--- src/rtl/sid_pkg.sv ---
// Shared definitions for the SID bus interface: read-only register map and FSM states.
package sid_pkg;

    localparam logic [4:0] ADDR_POTX = 5'h19;
    localparam logic [4:0] ADDR_POTY = 5'h1A;
    localparam logic [4:0] ADDR_OSC3 = 5'h1B;
    localparam logic [4:0] ADDR_ENV3 = 5'h1C;

    typedef enum logic [2:0] {
        ST_IDLE,
        ST_SETTLE,
        ST_WRITE,
        ST_READ,
        ST_RELEASE
    } state_t;

    // 0x19 and above never reach the internal register file.
    function automatic logic is_ro_addr(input logic [4:0] addr);
        return addr >= ADDR_POTX;
    endfunction

endpackage

--- src/rtl/sync2.sv ---
// Two-flop synchronizer for a bundle of asynchronous inputs; 2 cycles latency, no backpressure.
module sync2 #(
    parameter int               WIDTH   = 1,
    parameter logic [WIDTH-1:0] RST_VAL = '0
) (
    input  logic             clk,
    input  logic             rst,
    input  logic [WIDTH-1:0] i_d,
    output logic [WIDTH-1:0] o_q
);

    logic [WIDTH-1:0] r_meta;
    logic [WIDTH-1:0] r_sync;

    always_ff @(posedge clk) begin
        if (rst) begin
            r_meta <= RST_VAL;
            r_sync <= RST_VAL;
        end else begin
            r_meta <= i_d;
            r_sync <= r_meta;
        end
    end

    assign o_q = r_sync;

endmodule

--- src/rtl/sid_bus_if.sv ---
// External SID bus to internal register strobe bridge with decaying bus latch.
// Write reaches oWE 2 + SETTLE_CYCLES + 1 cycles after CSn falls; the external bus cannot be stalled.
module sid_bus_if
    import sid_pkg::*;
#(
    parameter int SETTLE_CYCLES = 2,
    parameter int DECAY_TICKS   = 2000
) (
    input  logic       clk,
    input  logic       rst,
    input  logic       clkEn,
    input  logic       iCSn,
    input  logic       iRW,
    input  logic [4:0] iBusAddr,
    input  logic [7:0] iBusData,
    output logic [7:0] oBusData,
    output logic       oBusOE,
    input  logic [7:0] iPotX,
    input  logic [7:0] iPotY,
    input  logic [7:0] iOsc3,
    input  logic [7:0] iEnv3,
    output logic       oWE,
    output logic [4:0] oAddr,
    output logic [7:0] oData
);

    localparam int SCW = $clog2(SETTLE_CYCLES + 1);
    localparam int DCW = $clog2(DECAY_TICKS + 1);

    logic [14:0]    w_sync;
    logic           w_cs_n;
    logic           w_rw;
    logic [4:0]     w_addr;
    logic [7:0]     w_data;

    state_t         r_state;
    state_t         w_state_nxt;
    logic           w_capture;
    logic           w_settle_done;
    logic [SCW-1:0] r_settle_cnt;

    logic [4:0]     r_addr;
    logic [7:0]     r_data;
    logic [7:0]     r_bus_data;
    logic           r_oe;
    logic [7:0]     w_rd_mux;

    logic [7:0]     r_latch;
    logic [DCW-1:0] r_decay_cnt;
    logic           w_wr;

    // CSn idles high so reset must not look like the start of an access.
    sync2 #(
        .WIDTH   (15),
        .RST_VAL (15'h4000)
    ) u_sync (
        .clk (clk),
        .rst (rst),
        .i_d ({iCSn, iRW, iBusAddr, iBusData}),
        .o_q (w_sync)
    );

    assign w_cs_n = w_sync[14];
    assign w_rw   = w_sync[13];
    assign w_addr = w_sync[12:8];
    assign w_data = w_sync[7:0];

    assign w_settle_done = (r_settle_cnt >= SCW'(SETTLE_CYCLES));

    always_ff @(posedge clk) begin
        if (rst) begin
            r_state <= ST_IDLE;
        end else begin
            r_state <= w_state_nxt;
        end
    end

    always_comb begin
        w_state_nxt = r_state;
        w_capture   = 1'b0;
        case (r_state)
            ST_IDLE: begin
                if (!w_cs_n) w_state_nxt = ST_SETTLE;
            end
            ST_SETTLE: begin
                if (w_cs_n) begin
                    w_state_nxt = ST_IDLE;
                end else if (w_settle_done) begin
                    w_capture   = 1'b1;
                    w_state_nxt = w_rw ? ST_READ : ST_WRITE;
                end
            end
            ST_WRITE:   w_state_nxt = ST_RELEASE;
            ST_READ: begin
                if (w_cs_n) w_state_nxt = ST_IDLE;
            end
            ST_RELEASE: begin
                if (w_cs_n) w_state_nxt = ST_IDLE;
            end
            default:    w_state_nxt = ST_IDLE;
        endcase
    end

    always_ff @(posedge clk) begin
        if (rst) begin
            r_settle_cnt <= '0;
        end else if (r_state == ST_IDLE) begin
            r_settle_cnt <= w_cs_n ? SCW'(0) : SCW'(1);
        end else if (r_state == ST_SETTLE && !w_cs_n && !w_settle_done) begin
            r_settle_cnt <= r_settle_cnt + SCW'(1);
        end
    end

    always_comb begin
        w_rd_mux = r_latch;
        case (w_addr)
            ADDR_POTX: w_rd_mux = iPotX;
            ADDR_POTY: w_rd_mux = iPotY;
            ADDR_OSC3: w_rd_mux = iOsc3;
            ADDR_ENV3: w_rd_mux = iEnv3;
            default:   w_rd_mux = r_latch;
        endcase
    end

    // Read data is frozen at entry so later address wiggles cannot disturb the bus.
    always_ff @(posedge clk) begin
        if (rst) begin
            r_addr     <= '0;
            r_data     <= '0;
            r_bus_data <= '0;
            r_oe       <= 1'b0;
        end else if (w_capture) begin
            r_addr <= w_addr;
            r_data <= w_data;
            r_oe   <= w_rw;
            if (w_rw) r_bus_data <= w_rd_mux;
        end else if (r_state == ST_READ && w_cs_n) begin
            r_oe <= 1'b0;
        end
    end

    assign w_wr = (r_state == ST_WRITE);

    // A write in the same cycle as a tick takes priority over decay.
    always_ff @(posedge clk) begin
        if (rst) begin
            r_latch     <= '0;
            r_decay_cnt <= '0;
        end else if (w_wr) begin
            r_latch     <= r_data;
            r_decay_cnt <= '0;
        end else begin
            if (clkEn && r_decay_cnt != DCW'(DECAY_TICKS)) r_decay_cnt <= r_decay_cnt + DCW'(1);
            if (r_decay_cnt == DCW'(DECAY_TICKS)) r_latch <= '0;
        end
    end

    assign oWE      = w_wr && !is_ro_addr(r_addr);
    assign oAddr    = r_addr;
    assign oData    = r_data;
    assign oBusOE   = r_oe;
    assign oBusData = r_bus_data;

endmodule

--- config.mk ---
export PLATFORM = ihp-sg13g2
export DESIGN_NAME = sid_bus_if
export DESIGN_NICKNAME = d
export VERILOG_FILES = /design/src/rtl/sid_pkg.sv /design/src/rtl/sync2.sv /design/src/rtl/sid_bus_if.sv
export SDC_FILE = /design/constraint.sdc
export NUM_CORES = 1
export LEC_CHECK = 0
export BUFFER_PORTS_ARGS = -buffer_cell sg13g2_buf_4
export CAP_MARGIN = 20
export CORE_MARGIN = 20
export CORE_UTILIZATION = 40
export CTS_CLUSTER_SIZE = 7
export DETAILED_ROUTE_END_ITERATION = 8
export SYNTH_ARGS = -nofsm -noshare
export SYNTH_HDL_FRONTEND = slang
export SYNTH_HIERARCHICAL = 1
export SYNTH_SLANG_ARGS = --single-unit
--- constraint.sdc ---
create_clock -name clk -period 2.27 [get_ports clk]
set_input_delay 0.681 -clock clk [delete_from_list [all_inputs] [get_ports clk]]
set_output_delay 0.681 -clock clk [all_outputs]
set_load 0.05 [all_outputs]
# [Yosys cells after proc, flatten, opt, wreduce, memory -nomap -nowiden]
# Cells that the tools add are included.
[word_totals] reg_bits=76
[classes] muxes=17 n_reduce_logical=16 eq_ne=13 magnitude_cmp=2 add_sub_neg=2
[op_table] operator="case mux 8 bit (4 select lines)" count=1
[op_table] operator="equality test 5 bit, second input constant" count=4
[op_table] operator="2-to-1 mux 8 bit" count=2
[op_table] operator="2-to-1 mux 3 bit" count=4
[op_table] operator="case mux 3 bit (4 select lines)" count=1
[op_table] operator="adder 11 x 1 -> 11 bit, second input constant" count=1
[op_table] operator="equality test 11 bit, second input constant" count=1
[op_table] operator="!= test 11 bit, second input constant" count=1
[op_table] operator="2-to-1 mux 1 bit" count=7
[op_table] operator="equality test 3 x 2 -> 1 bit, second input constant" count=2
[op_table] operator="nonzero test 2 bit" count=3
[op_table] operator=">= comparator 5 bit, second input constant" count=1
[op_table] operator="logical AND 1 bit" count=5
[op_table] operator="2-to-1 mux 2 bit" count=2
[op_table] operator="OR reduction 2 bit" count=2
[op_table] operator="equality test 3 x 1 -> 1 bit, second input constant" count=1
[op_table] operator="equality test 3 bit, second input constant" count=1
[op_table] operator="zero test 1 bit" count=3
[op_table] operator="zero test 3 bit" count=1
[op_table] operator="!= test 3 x 2 -> 1 bit, second input constant" count=1
[op_table] operator="AND reduction 3 bit" count=1
[op_table] operator="adder 2 x 1 -> 2 bit, second input constant" count=1
[op_table] operator=">= comparator 2 bit, second input constant" count=1
[op_table] operator="!= test 2 x 1 -> 1 bit, second input constant" count=1
[op_table] operator="other kinds (2)" count=2

# [Depth between registers and ports, before layout]
# Gate-level depths: netlist (run 1).
[depth] depth_word=5 mapped_depth=7 ltp_nobuf=4

# [Modules after synthesis]
# The synthesis (run 1) kept the hierarchy.
[by_module_without_submodules] module="sid_bus_if" instances=1 area_each_um2=4430.5 cells_each=260 seq_area_each_um2=2253.5
[by_module_without_submodules] module="sync2" instances=1 area_each_um2=1801.7 cells_each=64 seq_area_each_um2=1469.7

# [Worst setup path before layout (run 1)]
# Ideal clock, no wire load.
[synth_path] path_type="register to output" start="reg r_state[1]" end="out oWE" slack_ns=0.678 stages_incl_launch_ff=6 n_path_buf=2 t_arrival_ns=0.911 path_cell_list="dfrbpq_1 > buf_16 > nor2b_1 > and2_1 > buf_1 > and2_1"
[synth_via] elab_chain_cells=2
[synth_lines] element="start, declared" line="sid_bus_if.sv:36" source="state_t r_state;"
[synth_lines] element="start signal, assigned" line="sid_bus_if.sv:74" source="r_state <= w_state_nxt;"
[synth_lines] element="equality test 3 x 2 -> 1 bit" line="sid_bus_if.sv:142" source="assign w_wr = (r_state == ST_WRITE);"
[synth_lines] element="logical AND 1 bit" line="sid_bus_if.sv:158" source="assign oWE = w_wr && !is_ro_addr(r_addr);"
[synth_lines] element="end, declared" line="sid_bus_if.sv:22" source="output logic oWE,"
# No other way between the ends.

# [Final worst setup path (run 1)]
[layout_path] start="reg r_state[2]" end="out oWE"
# Same word-level chain as after synthesis.

==> results of run 1 <==
routing by layer:
layer	vias up	global-route usage [%]
Metal2	1065	13.5
Metal4	0	0
Metal5	-	0
Metal1	1431	-
Metal3	24	9.44
power by group:
group	total (W)	internal (W)	switching, W
Sequential	0.00185	0.00184	0.00000948
Combinational	0.000107	0.0000639	0.0000432
Clock	0.000869	0.000535	0.000333
Total	0.00282	0.00244	0.000386
layout make-up:
type,count,area [um2],area share (%)
Multi-Input combinational cell,212,2140,26.4
Inverter,15,81.6,1.01
Clock inverter,4,21.8,0.269
Tie cell,76,552,6.81
Timing Repair Buffer,93,1200,14.8
Clock buffer,17,392,4.84
Sequential cell,76,3720,45.9
worst paths after layout:
kind                   endpoint  cells past startpoint  slack [ns]             start
hold reg to reg   u_sync/o_q[2]                      1        0.26  u_sync/r_meta[2]
hold / removal    u_sync/o_q[2]                      1        0.26  u_sync/r_meta[2]
setup / recovery            oWE                      4        0.53        r_state[2]
setup reg to reg    oBusData[2]                      6        0.93   r_settle_cnt[1]
cell families after synthesis:
kind of cell / Yosys count
AOI/OAI and AO/OA: 57
xor gates and xnor gates: 10
buffers and inverters: 34
DFF: 76
muxes: 8
other: 2
and+or+nand+nor: 137
worst reg2reg max path, stage by stage (launching register included):
cell and delay [ns]:
sg13g2_dfrbpq_1 0.26, sg13g2_nand3b_1 0.14, sg13g2_or4_1 0.22, sg13g2_buf_1 0.16, sg13g2_buf_1 0.17, sg13g2_a221oi_1 0.15, sg13g2_a221oi_1 0.11
Yosys cell counts, types with 5 or more instances:
cell | instances | area share [%]
sg13g2_a22oi_1 | 8 | 1.4
sg13g2_a21oi_1 | 26 | 3.8
sg13g2_o21ai_1 | 7 | 1.0
sg13g2_xnor2_1 | 6 | 1.4
sg13g2_dfrbpq_1 | 76 | 60
sg13g2_nor3_1 | 7 | 1.0
sg13g2_nand3b_1 | 5 | 1.0
sg13g2_nand2_1 | 41 | 4.8
sg13g2_inv_1 | 15 | 1.3
sg13g2_mux2_1 | 8 | 2.3
sg13g2_nor2_1 | 13 | 1.5
sg13g2_nand3_1 | 14 | 2.0
sg13g2_buf_1 | 8 | 0.93
sg13g2_nor2b_1 | 32 | 4.7
sg13g2_a221oi_1 | 16 | 3.7
metrics by stage:
step	hold WS, ns	instance area (um2)
after floorplan	0.245	6770
after global routing	0.262	8100
after detailed placement	0.248	7690
after global placement	0.247	7690
after CTS	0.257	8100
final	0.257	8100
flip-flops by register name, summed over array words and instances (netlist names):
signal,count
u_sync/o_q,15
u_sync/r_meta,15
r_decay_cnt,11
oBusData,8
oData,8
r_latch,8
oAddr,5
r_state,3
r_settle_cnt,2
oBusOE,1
==> impl_metrics.sql, run 1 <==
INSERT INTO impl_metrics (metric_group, metric, value, unit) VALUES
('detailed_routing', 'total_vias_in_the_final_route', '2520', ''),
('clocking', 'cts_sinks', '76', ''),
('timing', 'setup_viol', '0', ''),
('cells_and_area', 'layout.filler_cells', '835', ''),
('setup_path', 'timing.critical_path.mode_cell', 'sg13g2_and2_1', ''),
('clocking', 'cts_root_buffer', 'sg13g2_buf_4', ''),
('place', 'dp_cells', '472', ''),
('timing', 'fin_crit_sh', '76.9', '%'),
('grt', 'antenna_violations_before_repair', '0', ''),
('clocking', 'cts_repair_resize_count', '0', ''),
('clocking', 'worst_skew_pair.late_latency', '0.33', 'ns'),
('setup_path', 'setup.worst_path.class', 'reg -> out', ''),
('timing', 'fmax', '573', 'MHz'),
('setup_path', 'critical_path.slowest_cell', 'sg13g2_dfrbpq_1', ''),
('detailed_routing', 'topRoutingLayerUsed', 'Metal4', ''),
('logic_synthesis', 'synth-compound-area-share', '9.92', '%'),
('cells_and_area', 'antenna_cells', '0', ''),
('clocking', 'number_of_clock_buffers_inserted_by_tritoncts', '17', ''),
('outcome', 'failed_checks', 'max-fanout violations', ''),
('logic_synthesis', 'synth_comb_area_leader', 'simple AND/OR/NAND/NOR gates', ''),
('logic_synthesis', 'synth_mux_area_share', '2.33', '%'),
('detailed_routing', 'drt_first_iter_violations', '115', ''),
('floorplanning', 'initial_utilization', '41.4', '%'),
('clocking', 'cts_tree', 'built', ''),
('cells_and_area', 'final_util', '53.9', '%'),
('detailed_routing', 'wl_metal2', '5480', 'um'),
('grt', 'maximum_number_of_pins_on_one_net_before_global_route_repair', '17', ''),
('cells_and_area', 'layout_common_cells', 'sg13g2_dfrbpq_1 (76), sg13g2_tiehi (76), sg13g2_buf_4 (73)', ''),
('floorplanning', 'fp-row-count', '32', ''),
('pwr', 'power.ir.vdd_worst', '0.00426', 'V'),
('timing', 'tightestPinTransition', '0.313', 'ns'),
('outcome', 'outcome', 'finished, violations left', ''),
('timing', 'timing.final.ws_setup', '0.525', 'ns'),
('floorplanning', 'well_tap_count', '0', ''),
('detailed_routing', 'drt.antenna.violating_nets', '0', ''),
('timing', 'timing.clock.skew', '0.00246', 'ns'),
('grt', 'grt_first_pass_wirelength', '16700', 'um'),
('logic_synthesis', 'synthSimpleGateAreaFrac', '19.7', '%'),
('detailed_routing', 'wire_per_inst', '21.8', 'um'),
('detailed_routing', 'metal3RoutedLength', '5140', 'um'),
('detailed_routing', 'dr_vias_cell', '5.11', ''),
('setup_path', 'crit_buf_inv', '2', ''),
('grt', 'overflow', '0', ''),
('floorplanning', 'die_area', '27200', 'um2'),
('setup_path', 'worst_path_dominant_cell_family', 'buffers and inverters', ''),
('logic_synthesis', 'synth_cell_type_count', '32', ''),
('detailed_routing', 'detail_route.drc_violations', '0', ''),
('detailed_routing', 'drt_pre_antenna_iters', '4', ''),
('cells_and_area', 'fin_cells', '493', ''),
('timing', 'slew-limit-headroom', '87.5', '%'),
('logic_synthesis', 'seq_area_frac_synth', '59.7', '%'),
('place', 'dp_wirelength', '8650', 'um'),
('timing', 'timing.setup.tns', '0', 'ns'),
('place', 'io_buffer_count', '72', ''),
('pwr', 'leakage', '478', 'nW'),
('min_path', 'worst_hold_path_type', 'reg -> reg', ''),
('clocking', 'htree_num_levels', '4', ''),
('place', 'gp_congestion', '0.508', ''),
('logic_synthesis', 'syn-cell-area', '6230', 'um2'),
('pwr', 'power_density_over_the_cells', '348', 'nW/um2'),
('setup_path', 'crit_arrival', '1.06', 'ns'),
('logic_synthesis', 'synthesis.area_per_instance', '19.2', 'um2'),
('grt', 'first_global_vias', '2664', ''),
('place', 'setup_slack_placement', '0.748', 'ns'),
('clocking', 'clk_path_buf_depth', '2', ''),
('timing', 'rsz0062_at_grt', 'false', ''),
('timing', 'period_needed', '1.74', 'ns'),
('cells_and_area', 'finish.net_count', '541', ''),
('timing', 'fanout_violations', '1', ''),
('logic_synthesis', 'synth_flop_cell', 'sg13g2_dfrbpq_1', ''),
('timing', 'maxSlewViolCount', '0', '');
Power figures use the tool's default switching activity.
==> inputs of run 2 (changes only) <==
Clock period 2.27 ns to 1.55 ns, I/O delays scaled along.
==> run 2 against run 1 <==
  * The run still ends with max-fanout violations unresolved
  * Via count grew 1.4%
  * Register-to-register slack got worse by 0.61 ns
  * Clock power increased by 47%
  * Combinational power increased by 49%
  * Global-route usage is essentially flat
  * Die area did not move
  * Total power increased by 47%
  * Core utilization increased by 0.11 points
  * Non-clock buffer count is 1 higher
  * Clock skew grew 0.0068 ns
  * Critical path type unchanged
  * Largest power group unchanged
==> impl_metrics.sql, run 2 (synthesis gave the netlist of run 1 again) <==
INSERT INTO impl_metrics (metric_group, metric, value, unit) VALUES
('timing', 'slew-limit-headroom', '87.2', '%'),
('grt', 'first_global_vias', '2810', ''),
('timing', 'timing.setup.tns', '0', 'ns'),
('grt', 'antenna_violations_before_repair', '0', ''),
('detailed_routing', 'total_vias_in_the_final_route', '2556', ''),
('place', 'place_area', '7700', 'um2'),
('cells_and_area', 'area_growth', '30.3', '%'),
('outcome', 'outcome', 'finished, violations left', ''),
('timing', 'fanout_violations', '1', ''),
('pwr', 'clock_power_share', '31.0', '%'),
('setup_path', 'critPathMaxFanout', '3', ''),
('detailed_routing', 'drt.antenna.violating_nets', '0', ''),
('floorplanning', 'well_tap_count', '0', ''),
('cells_and_area', 'final_util', '54.0', '%'),
('pwr', 'power_density_over_the_cells', '510', 'nW/um2'),
('clocking', 'worst_skew_pair.late_latency', '0.33', 'ns'),
('place', 'gp_congestion', '0.511', ''),
('setup_path', 'setup.worst_path.class', 'reg -> out', ''),
('detailed_routing', 'detail_route.drc_violations', '0', ''),
('place', 'io_buffer_count', '72', ''),
('timing', 'fin_crit_sh', '94.2', '%'),
('setup_path', 'critical_path_sink_type', 'output pin', ''),
('min_path', 'worst_hold_path_type', 'reg -> reg', ''),
('setup_path', 'reg2reg_setup_slack', '0.32', 'ns'),
('clocking', 'number_of_clock_buffers_inserted_by_tritoncts', '17', ''),
('cells_and_area', 'layout-drive-gt1-share', '19.6', '%'),
('detailed_routing', 'drt_pre_antenna_iters', '4', ''),
('timing', 'period_needed', '1.46', 'ns'),
('clocking', 'clk_path_buf_depth', '2', ''),
('outcome', 'failed_checks', 'max-fanout violations', ''),
('cells_and_area', 'stdcell_area', '8120', 'um2'),
('timing', 'fmax', '685', 'MHz'),
('grt', 'maximum_number_of_pins_on_one_net_before_global_route_repair', '17', ''),
('floorplanning', 'initial_utilization', '41.4', '%'),
('place', 'dp_cells', '473', ''),
('cells_and_area', 'fin_cells', '494', ''),
('clocking', 'htree_num_levels', '4', ''),
('pwr', 'fraction_of_power_consumed_by_sequential_logic', '65.2', '%'),
('setup_path', 'crit_arrival', '0.99', 'ns'),
('timing', 'tightestPinTransition', '0.320', 'ns'),
('pwr', 'switching_share_of_power', '13.9', '%'),
('pwr', 'power.ir.vdd_worst', '0.0176', 'V'),
('grt', 'global_route.usage.total', '5.62', '%'),
('min_path', 'holdPathEnd', 'u_sync/o_q[2]', ''),
('timing', 'maxSlewViolCount', '0', ''),
('timing', 'rsz0062_at_grt', 'false', ''),
('detailed_routing', 'drt_wl_total', '10700', 'um'),
('timing', 'timing_hold_violations_final', '0', ''),
('pwr', 'switchingPower', '0.000577', 'W'),
('cells_and_area', 'layout_common_cells', 'sg13g2_dfrbpq_1 (76), sg13g2_tiehi (76), sg13g2_buf_4 (73)', ''),
('clocking', 'cts_root_buffer', 'sg13g2_buf_4', ''),
('job', 'max_cap_violations', '0', ''),
('setup_path', 'critical_path.reg2reg.endpoint', 'oData[2]', ''),
('grt', 'overflow', '0', ''),
('timing', 'post_route_worst_hold_slack', '0.256', 'ns'),
('detailed_routing', 'wire_per_inst', '21.7', 'um'),
('pwr', 'leakage', '481', 'nW'),
('floorplanning', 'die_w', '165', 'um'),
('timing', 'timing.clock.skew', '0.00928', 'ns'),
('clocking', 'cts_tree', 'built', ''),
('floorplanning', 'fp-row-count', '32', ''),
('clocking', 'cts_setup_buffers', '0', ''),
('min_path', 'origin_of_the_worst_min_delay_path', 'u_sync/r_meta[2]', ''),
('setup_path', 'ff2ff_path_depth', '6', ''),
('timing', 'setup_viol', '0', ''),
('pwr', 'int_power', '0.00357', 'W'),
('setup_path', 'worst_setup_path_start_kind', 'register', ''),
('floorplanning', 'ioPinCount', '73', ''),
('floorplanning', 'fp.coreArea', '15000', 'um2'),
('pwr', 'combinational_group_share_of_total_power', '3.8', '%'),
('setup_path', 'timing.critical_path.required', '1.08', 'ns'),
('floorplanning', 'die_area', '27200', 'um2'),
('clocking', 'cts.reportedPaths.clkPinSlew', '0.03', 'ns'),
('detailed_routing', 'dr_vias_cell', '5.17', ''),
('clocking', 'cts_sinks', '76', ''),
('setup_path', 'critical_register_to_register_path_startpoint', 'r_state[1]', ''),
('cells_and_area', 'finish.net_count', '542', ''),
('grt', 'grt_first_pass_wirelength', '17000', 'um'),
('place', 'dp_wirelength', '8570', 'um'),
('min_path', 'hold_path_depth', '1', ''),
('floorplanning', 'die_y', '165', 'um'),
('detailed_routing', 'drt_first_iter_violations', '104', ''),
('cells_and_area', 'layout.filler_cells', '823', ''),
('cells_and_area', 'antenna_cells', '0', '');
[run 2: cell types whose count changed in the layout (fill, tap and decap cells not counted)]
cell and delta:
sg13g2_inv_2 +1, sg13g2_nor2b_2 +1, sg13g2_buf_2 +2, sg13g2_buf_1 -1, sg13g2_nor2b_1 -1, sg13g2_inv_1 -1
[run 2: worst max-delay path by stage]
stage | start | to | cells after the start
global route | r_state[2] | oWE | 4
floorplan | r_state[1] | oWE | 5
finish | r_state[1] | oWE | 4
global placement | clkEn | r_decay_cnt[10] | 5
detailed placement | clkEn | r_decay_cnt[10] | 5
CTS | r_state[1] | oWE | 4
[run 2: area by class of cell]
| cell class | count | area, um2 | share of cell area (%) |
|---|---|---|---|
| Timing Repair Buffer | 94 | 1210 | 14.9 |
| Sequential cell | 76 | 3720 | 45.8 |
| Clock inverter | 4 | 21.8 | 0.268 |
| Inverter | 15 | 83.5 | 1.03 |
| Multi-Input combinational cell | 212 | 2140 | 26.4 |
| Clock buffer | 17 | 392 | 4.83 |
| Tie cell | 76 | 552 | 6.79 |
[run 2: power by group through the flow]
stage	Combinational [W]	Sequential [W]	Clock (W)
floorplan	0.0000794	0.00272	0
global placement	0.000154	0.00273	0
detailed placement	0.000156	0.00273	0
CTS	0.000157	0.00270	0.00132
global route	0.000175	0.00270	0.00139
finish	0.000159	0.00270	0.00128
[run 2: critical path: stages (launching register included)]
cell and delay (ns):
sg13g2_dfrbpq_1 0.19, sg13g2_nor2b_2 0.14, sg13g2_and2_1 0.13, sg13g2_and2_1 0.09, sg13g2_buf_4 0.12
[run 2: through the flow]
step / worst slack, ns / power [W]
after detailed placement: 0.215 / 0.00288
after floorplan: 0.174 / 0.00280
after global routing: 0.0110 / 0.00427
after CTS: 0.0207 / 0.00418
after global placement: 0.274 / 0.00288
final: 0.0907 / 0.00414
[run 2: layer usage]
metal,up-vias,GRT usage (%),routed length (um)
Metal4,0,0,92
Metal1,1438,-,-
Metal3,33,9.95,5300
Metal5,-,0,0
Metal2,1085,12.8,5330
[run 2: what timing repair did]
item | 4_1_cts | 5_1_grt
endpoints found under the hold margin | 0 | 0
gates resized for setup | 1 | 1
pin swaps | 0 | 0
hold buffers | 0 | 0
setup endpoints to repair | 1 | 1
==> inputs of run 3 (changes only) <==
Settings changed: CORE_UTILIZATION 40 to 50, PLACE_DENSITY from default to 0.78.
==> run 3 against run 2 <==
  * The flow still finishes with violations (max-fanout violations)
  * Via count up 4.2%
  * Flip-flop and latch count stayed put
  * Sequential power barely moved
  * First-iteration DRC count increased by 43%
  * Clock power about the same
  * Die area is 15% lower
  * Hold slack lost 0.00055 ns
  * Count of clock-buffer cells in the layout stayed put
==> impl_metrics.sql, run 3 (synthesis gave the netlist of run 1 again) <==
INSERT INTO impl_metrics (metric_group, metric, value, unit) VALUES
('outcome', 'outcome', 'finished, violations left', ''),
('outcome', 'failed_checks', 'max-fanout violations', ''),
('timing', 'timing.clock.skew', '0.00439', 'ns'),
('setup_path', 'worst_setup_path_start_kind', 'register', ''),
('timing', 'timing.final.ws_setup', '0.0937', 'ns'),
('floorplanning', 'well_tap_count', '0', ''),
('timing', 'slew-limit-headroom', '87.7', '%'),
('detailed_routing', 'dr_wl_metal4', '247', 'um'),
('timing', 'fin_crit_sh', '94.0', '%'),
('setup_path', 'critical_path_depth', '4', ''),
('timing', 'tightestPinTransition', '0.309', 'ns'),
('floorplanning', 'fp-row-count', '28', ''),
('place', 'io_buffer_count', '72', ''),
('timing', 'period_needed', '1.46', 'ns'),
('clocking', 'cts_sinks', '76', ''),
('floorplanning', 'fp.coreArea', '11800', 'um2'),
('floorplanning', 'die_area', '23000', 'um2'),
('detailed_routing', 'detail_route.drc_violations', '0', ''),
('clocking', 'holdBufCountCts', '0', ''),
('cells_and_area', 'final_util', '68.9', '%'),
('setup_path', 'critical_path.slowest_cell', 'sg13g2_dfrbpq_1', ''),
('timing', 'setup_viol', '0', ''),
('grt', 'global_route.usage.total', '6.79', '%'),
('setup_path', 'crit_buf_inv', '1', ''),
('job', 'max_cap_violations', '0', ''),
('floorplanning', 'die_w', '152', 'um'),
('grt', 'first_global_vias', '2731', ''),
('setup_path', 'timing.critical_path.required', '1.08', 'ns'),
('grt', 'overflow', '0', ''),
('min_path', 'hold_path_depth', '1', ''),
('clocking', 'htree_num_levels', '4', ''),
('pwr', 'switchingPower', '0.000571', 'W'),
('setup_path', 'ff2ff_path_depth', '5', ''),
('timing', 'fmax', '687', 'MHz'),
('pwr', 'fraction_of_power_consumed_by_sequential_logic', '65.3', '%'),
('clocking', 'worst_skew_pair.late_latency', '0.33', 'ns'),
('setup_path', 'reg2reg_setup_slack', '0.30', 'ns'),
('cells_and_area', 'stdcell_area', '8120', 'um2'),
('place', 'place_area', '7690', 'um2'),
('timing', 'timing_hold_violations_final', '0', ''),
('grt', 'antenna_violations_before_repair', '0', ''),
('pwr', 'leakage', '280', 'nW'),
('clocking', 'number_of_clock_buffers_inserted_by_tritoncts', '17', ''),
('clocking', 'cts_root_buffer', 'sg13g2_buf_4', ''),
('detailed_routing', 'wl_metal2', '5420', 'um'),
('clocking', 'cts.reportedPaths.clkPinSlew', '0.04', 'ns'),
('place', 'dp_wirelength', '8540', 'um'),
('timing', 'post_route_worst_hold_slack', '0.255', 'ns'),
('timing', 'fanout_violations', '1', ''),
('setup_path', 'critical_path_sink_type', 'output pin', ''),
('setup_path', 'timing.critical_path.mode_cell', 'sg13g2_and2_1', ''),
('floorplanning', 'initial_utilization', '52.9', '%'),
('place', 'setup_slack_placement', '0.218', 'ns'),
('grt', 'maximum_number_of_pins_on_one_net_before_global_route_repair', '17', ''),
('setup_path', 'worst_path_dominant_cell_family', 'simple AND/OR/NAND/NOR gates', ''),
('detailed_routing', 'total_vias_in_the_final_route', '2664', ''),
('cells_and_area', 'antenna_cells', '0', ''),
('grt', 'grt_first_pass_wirelength', '17600', 'um'),
('detailed_routing', 'wire_per_inst', '21.7', 'um'),
('pwr', 'power_density_over_the_cells', '509', 'nW/um2'),
('detailed_routing', 'drt_pre_antenna_iters', '4', ''),
('setup_path', 'crit_arrival', '0.99', 'ns'),
('cells_and_area', 'layout-drive-gt1-share', '19.2', '%'),
('detailed_routing', 'metal3RoutedLength', '5090', 'um'),
('clocking', 'cts_tree', 'built', ''),
('timing', 'timing.setup.tns', '0', 'ns'),
('pwr', 'clock_power_share', '30.9', '%'),
('cells_and_area', 'area_growth', '30.4', '%'),
('timing', 'maxSlewViolCount', '0', ''),
('setup_path', 'timing.critical_path.slowest_cell_delay', '0.20', 'ns'),
('cells_and_area', 'layout_common_cells', 'sg13g2_dfrbpq_1 (76), sg13g2_tiehi (76), sg13g2_buf_4 (73)', ''),
('min_path', 'worst_hold_path_type', 'reg -> reg', ''),
('pwr', 'int_power', '0.00357', 'W'),
('floorplanning', 'die_y', '152', 'um'),
('detailed_routing', 'drt_wl_total', '10800', 'um'),
('cells_and_area', 'finish.net_count', '543', ''),
('clocking', 'clk_path_buf_depth', '2', ''),
('setup_path', 'worst_path_cell_trace', 'nor2b_2, and2_1, and2_1, buf_4', ''),
('pwr', 'power.ir.vdd_worst', '0.0116', 'V'),
('detailed_routing', 'drt.antenna.violating_nets', '0', ''),
('detailed_routing', 'dr_vias_cell', '5.38', ''),
('floorplanning', 'ioPinCount', '73', ''),
('place', 'gp_congestion', '0.590', ''),
('pwr', 'switching_share_of_power', '13.8', '%'),
('detailed_routing', 'drt_first_iter_violations', '149', ''),
('setup_path', 'critPathMaxFanout', '4', ''),
('setup_path', 'setup.worst_path.class', 'reg -> out', ''),
('pwr', 'combinational_group_share_of_total_power', '3.8', '%'),
('timing', 'rsz0062_at_grt', 'false', '');
==> run 3: power by group through the flow <==
stage | clock (W) | combinational (W) | sequential, W
2_1_floorplan | 0 | 0.0000794 | 0.00272
3_3_place_gp | 0 | 0.000151 | 0.00273
3_5_place_dp | 0 | 0.000153 | 0.00273
4_1_cts | 0.00131 | 0.000154 | 0.00270
5_1_grt | 0.00138 | 0.000174 | 0.00270
6_report | 0.00128 | 0.000157 | 0.00270
==> run 3: what timing repair did <==
| action | 4_1_cts | 5_1_grt |
|---|---|---|
| resized for setup | 0 | 2 |
| setup endpoints to repair | 0 | 1 |
| setup buffers | 0 | 2 |
==> run 3: stage by stage <==
step                total power, W  cells
floorplan                  0.00280    398
global placement           0.00288    472
detailed placement         0.00288    472
CTS                        0.00416    493
global route               0.00426    495
finish                     0.00414    495
==> run 3: worst paths after layout <==
kind	start	endpoint
worst max-delay path	r_state[1]	oWE
worst min-delay path	u_sync/r_meta[0]	u_sync/o_q[0]
worst max register to register	r_settle_cnt[1]	oBusData[5]
worst min register to register	u_sync/r_meta[0]	u_sync/o_q[0]
==> run 3: routing by layer <==
metal   track usage [%]  part of all wire, %  up-vias
Metal1                -                    -     1445
Metal2             16.5                   50     1152
Metal3             11.2                   47       65
Metal4           0.0790                  2.3        2
Metal5                0                0.084        -
==> run 3: cell type report <==
class,count,area [um2]
clock buffers,17,392
clock inverters,4,21.8
fillers,545,3660
inverters,15,83.5
multi-input cells,212,2140
flip-flops and latches,76,3720
tie cells,76,552
repair buffers,95,1210
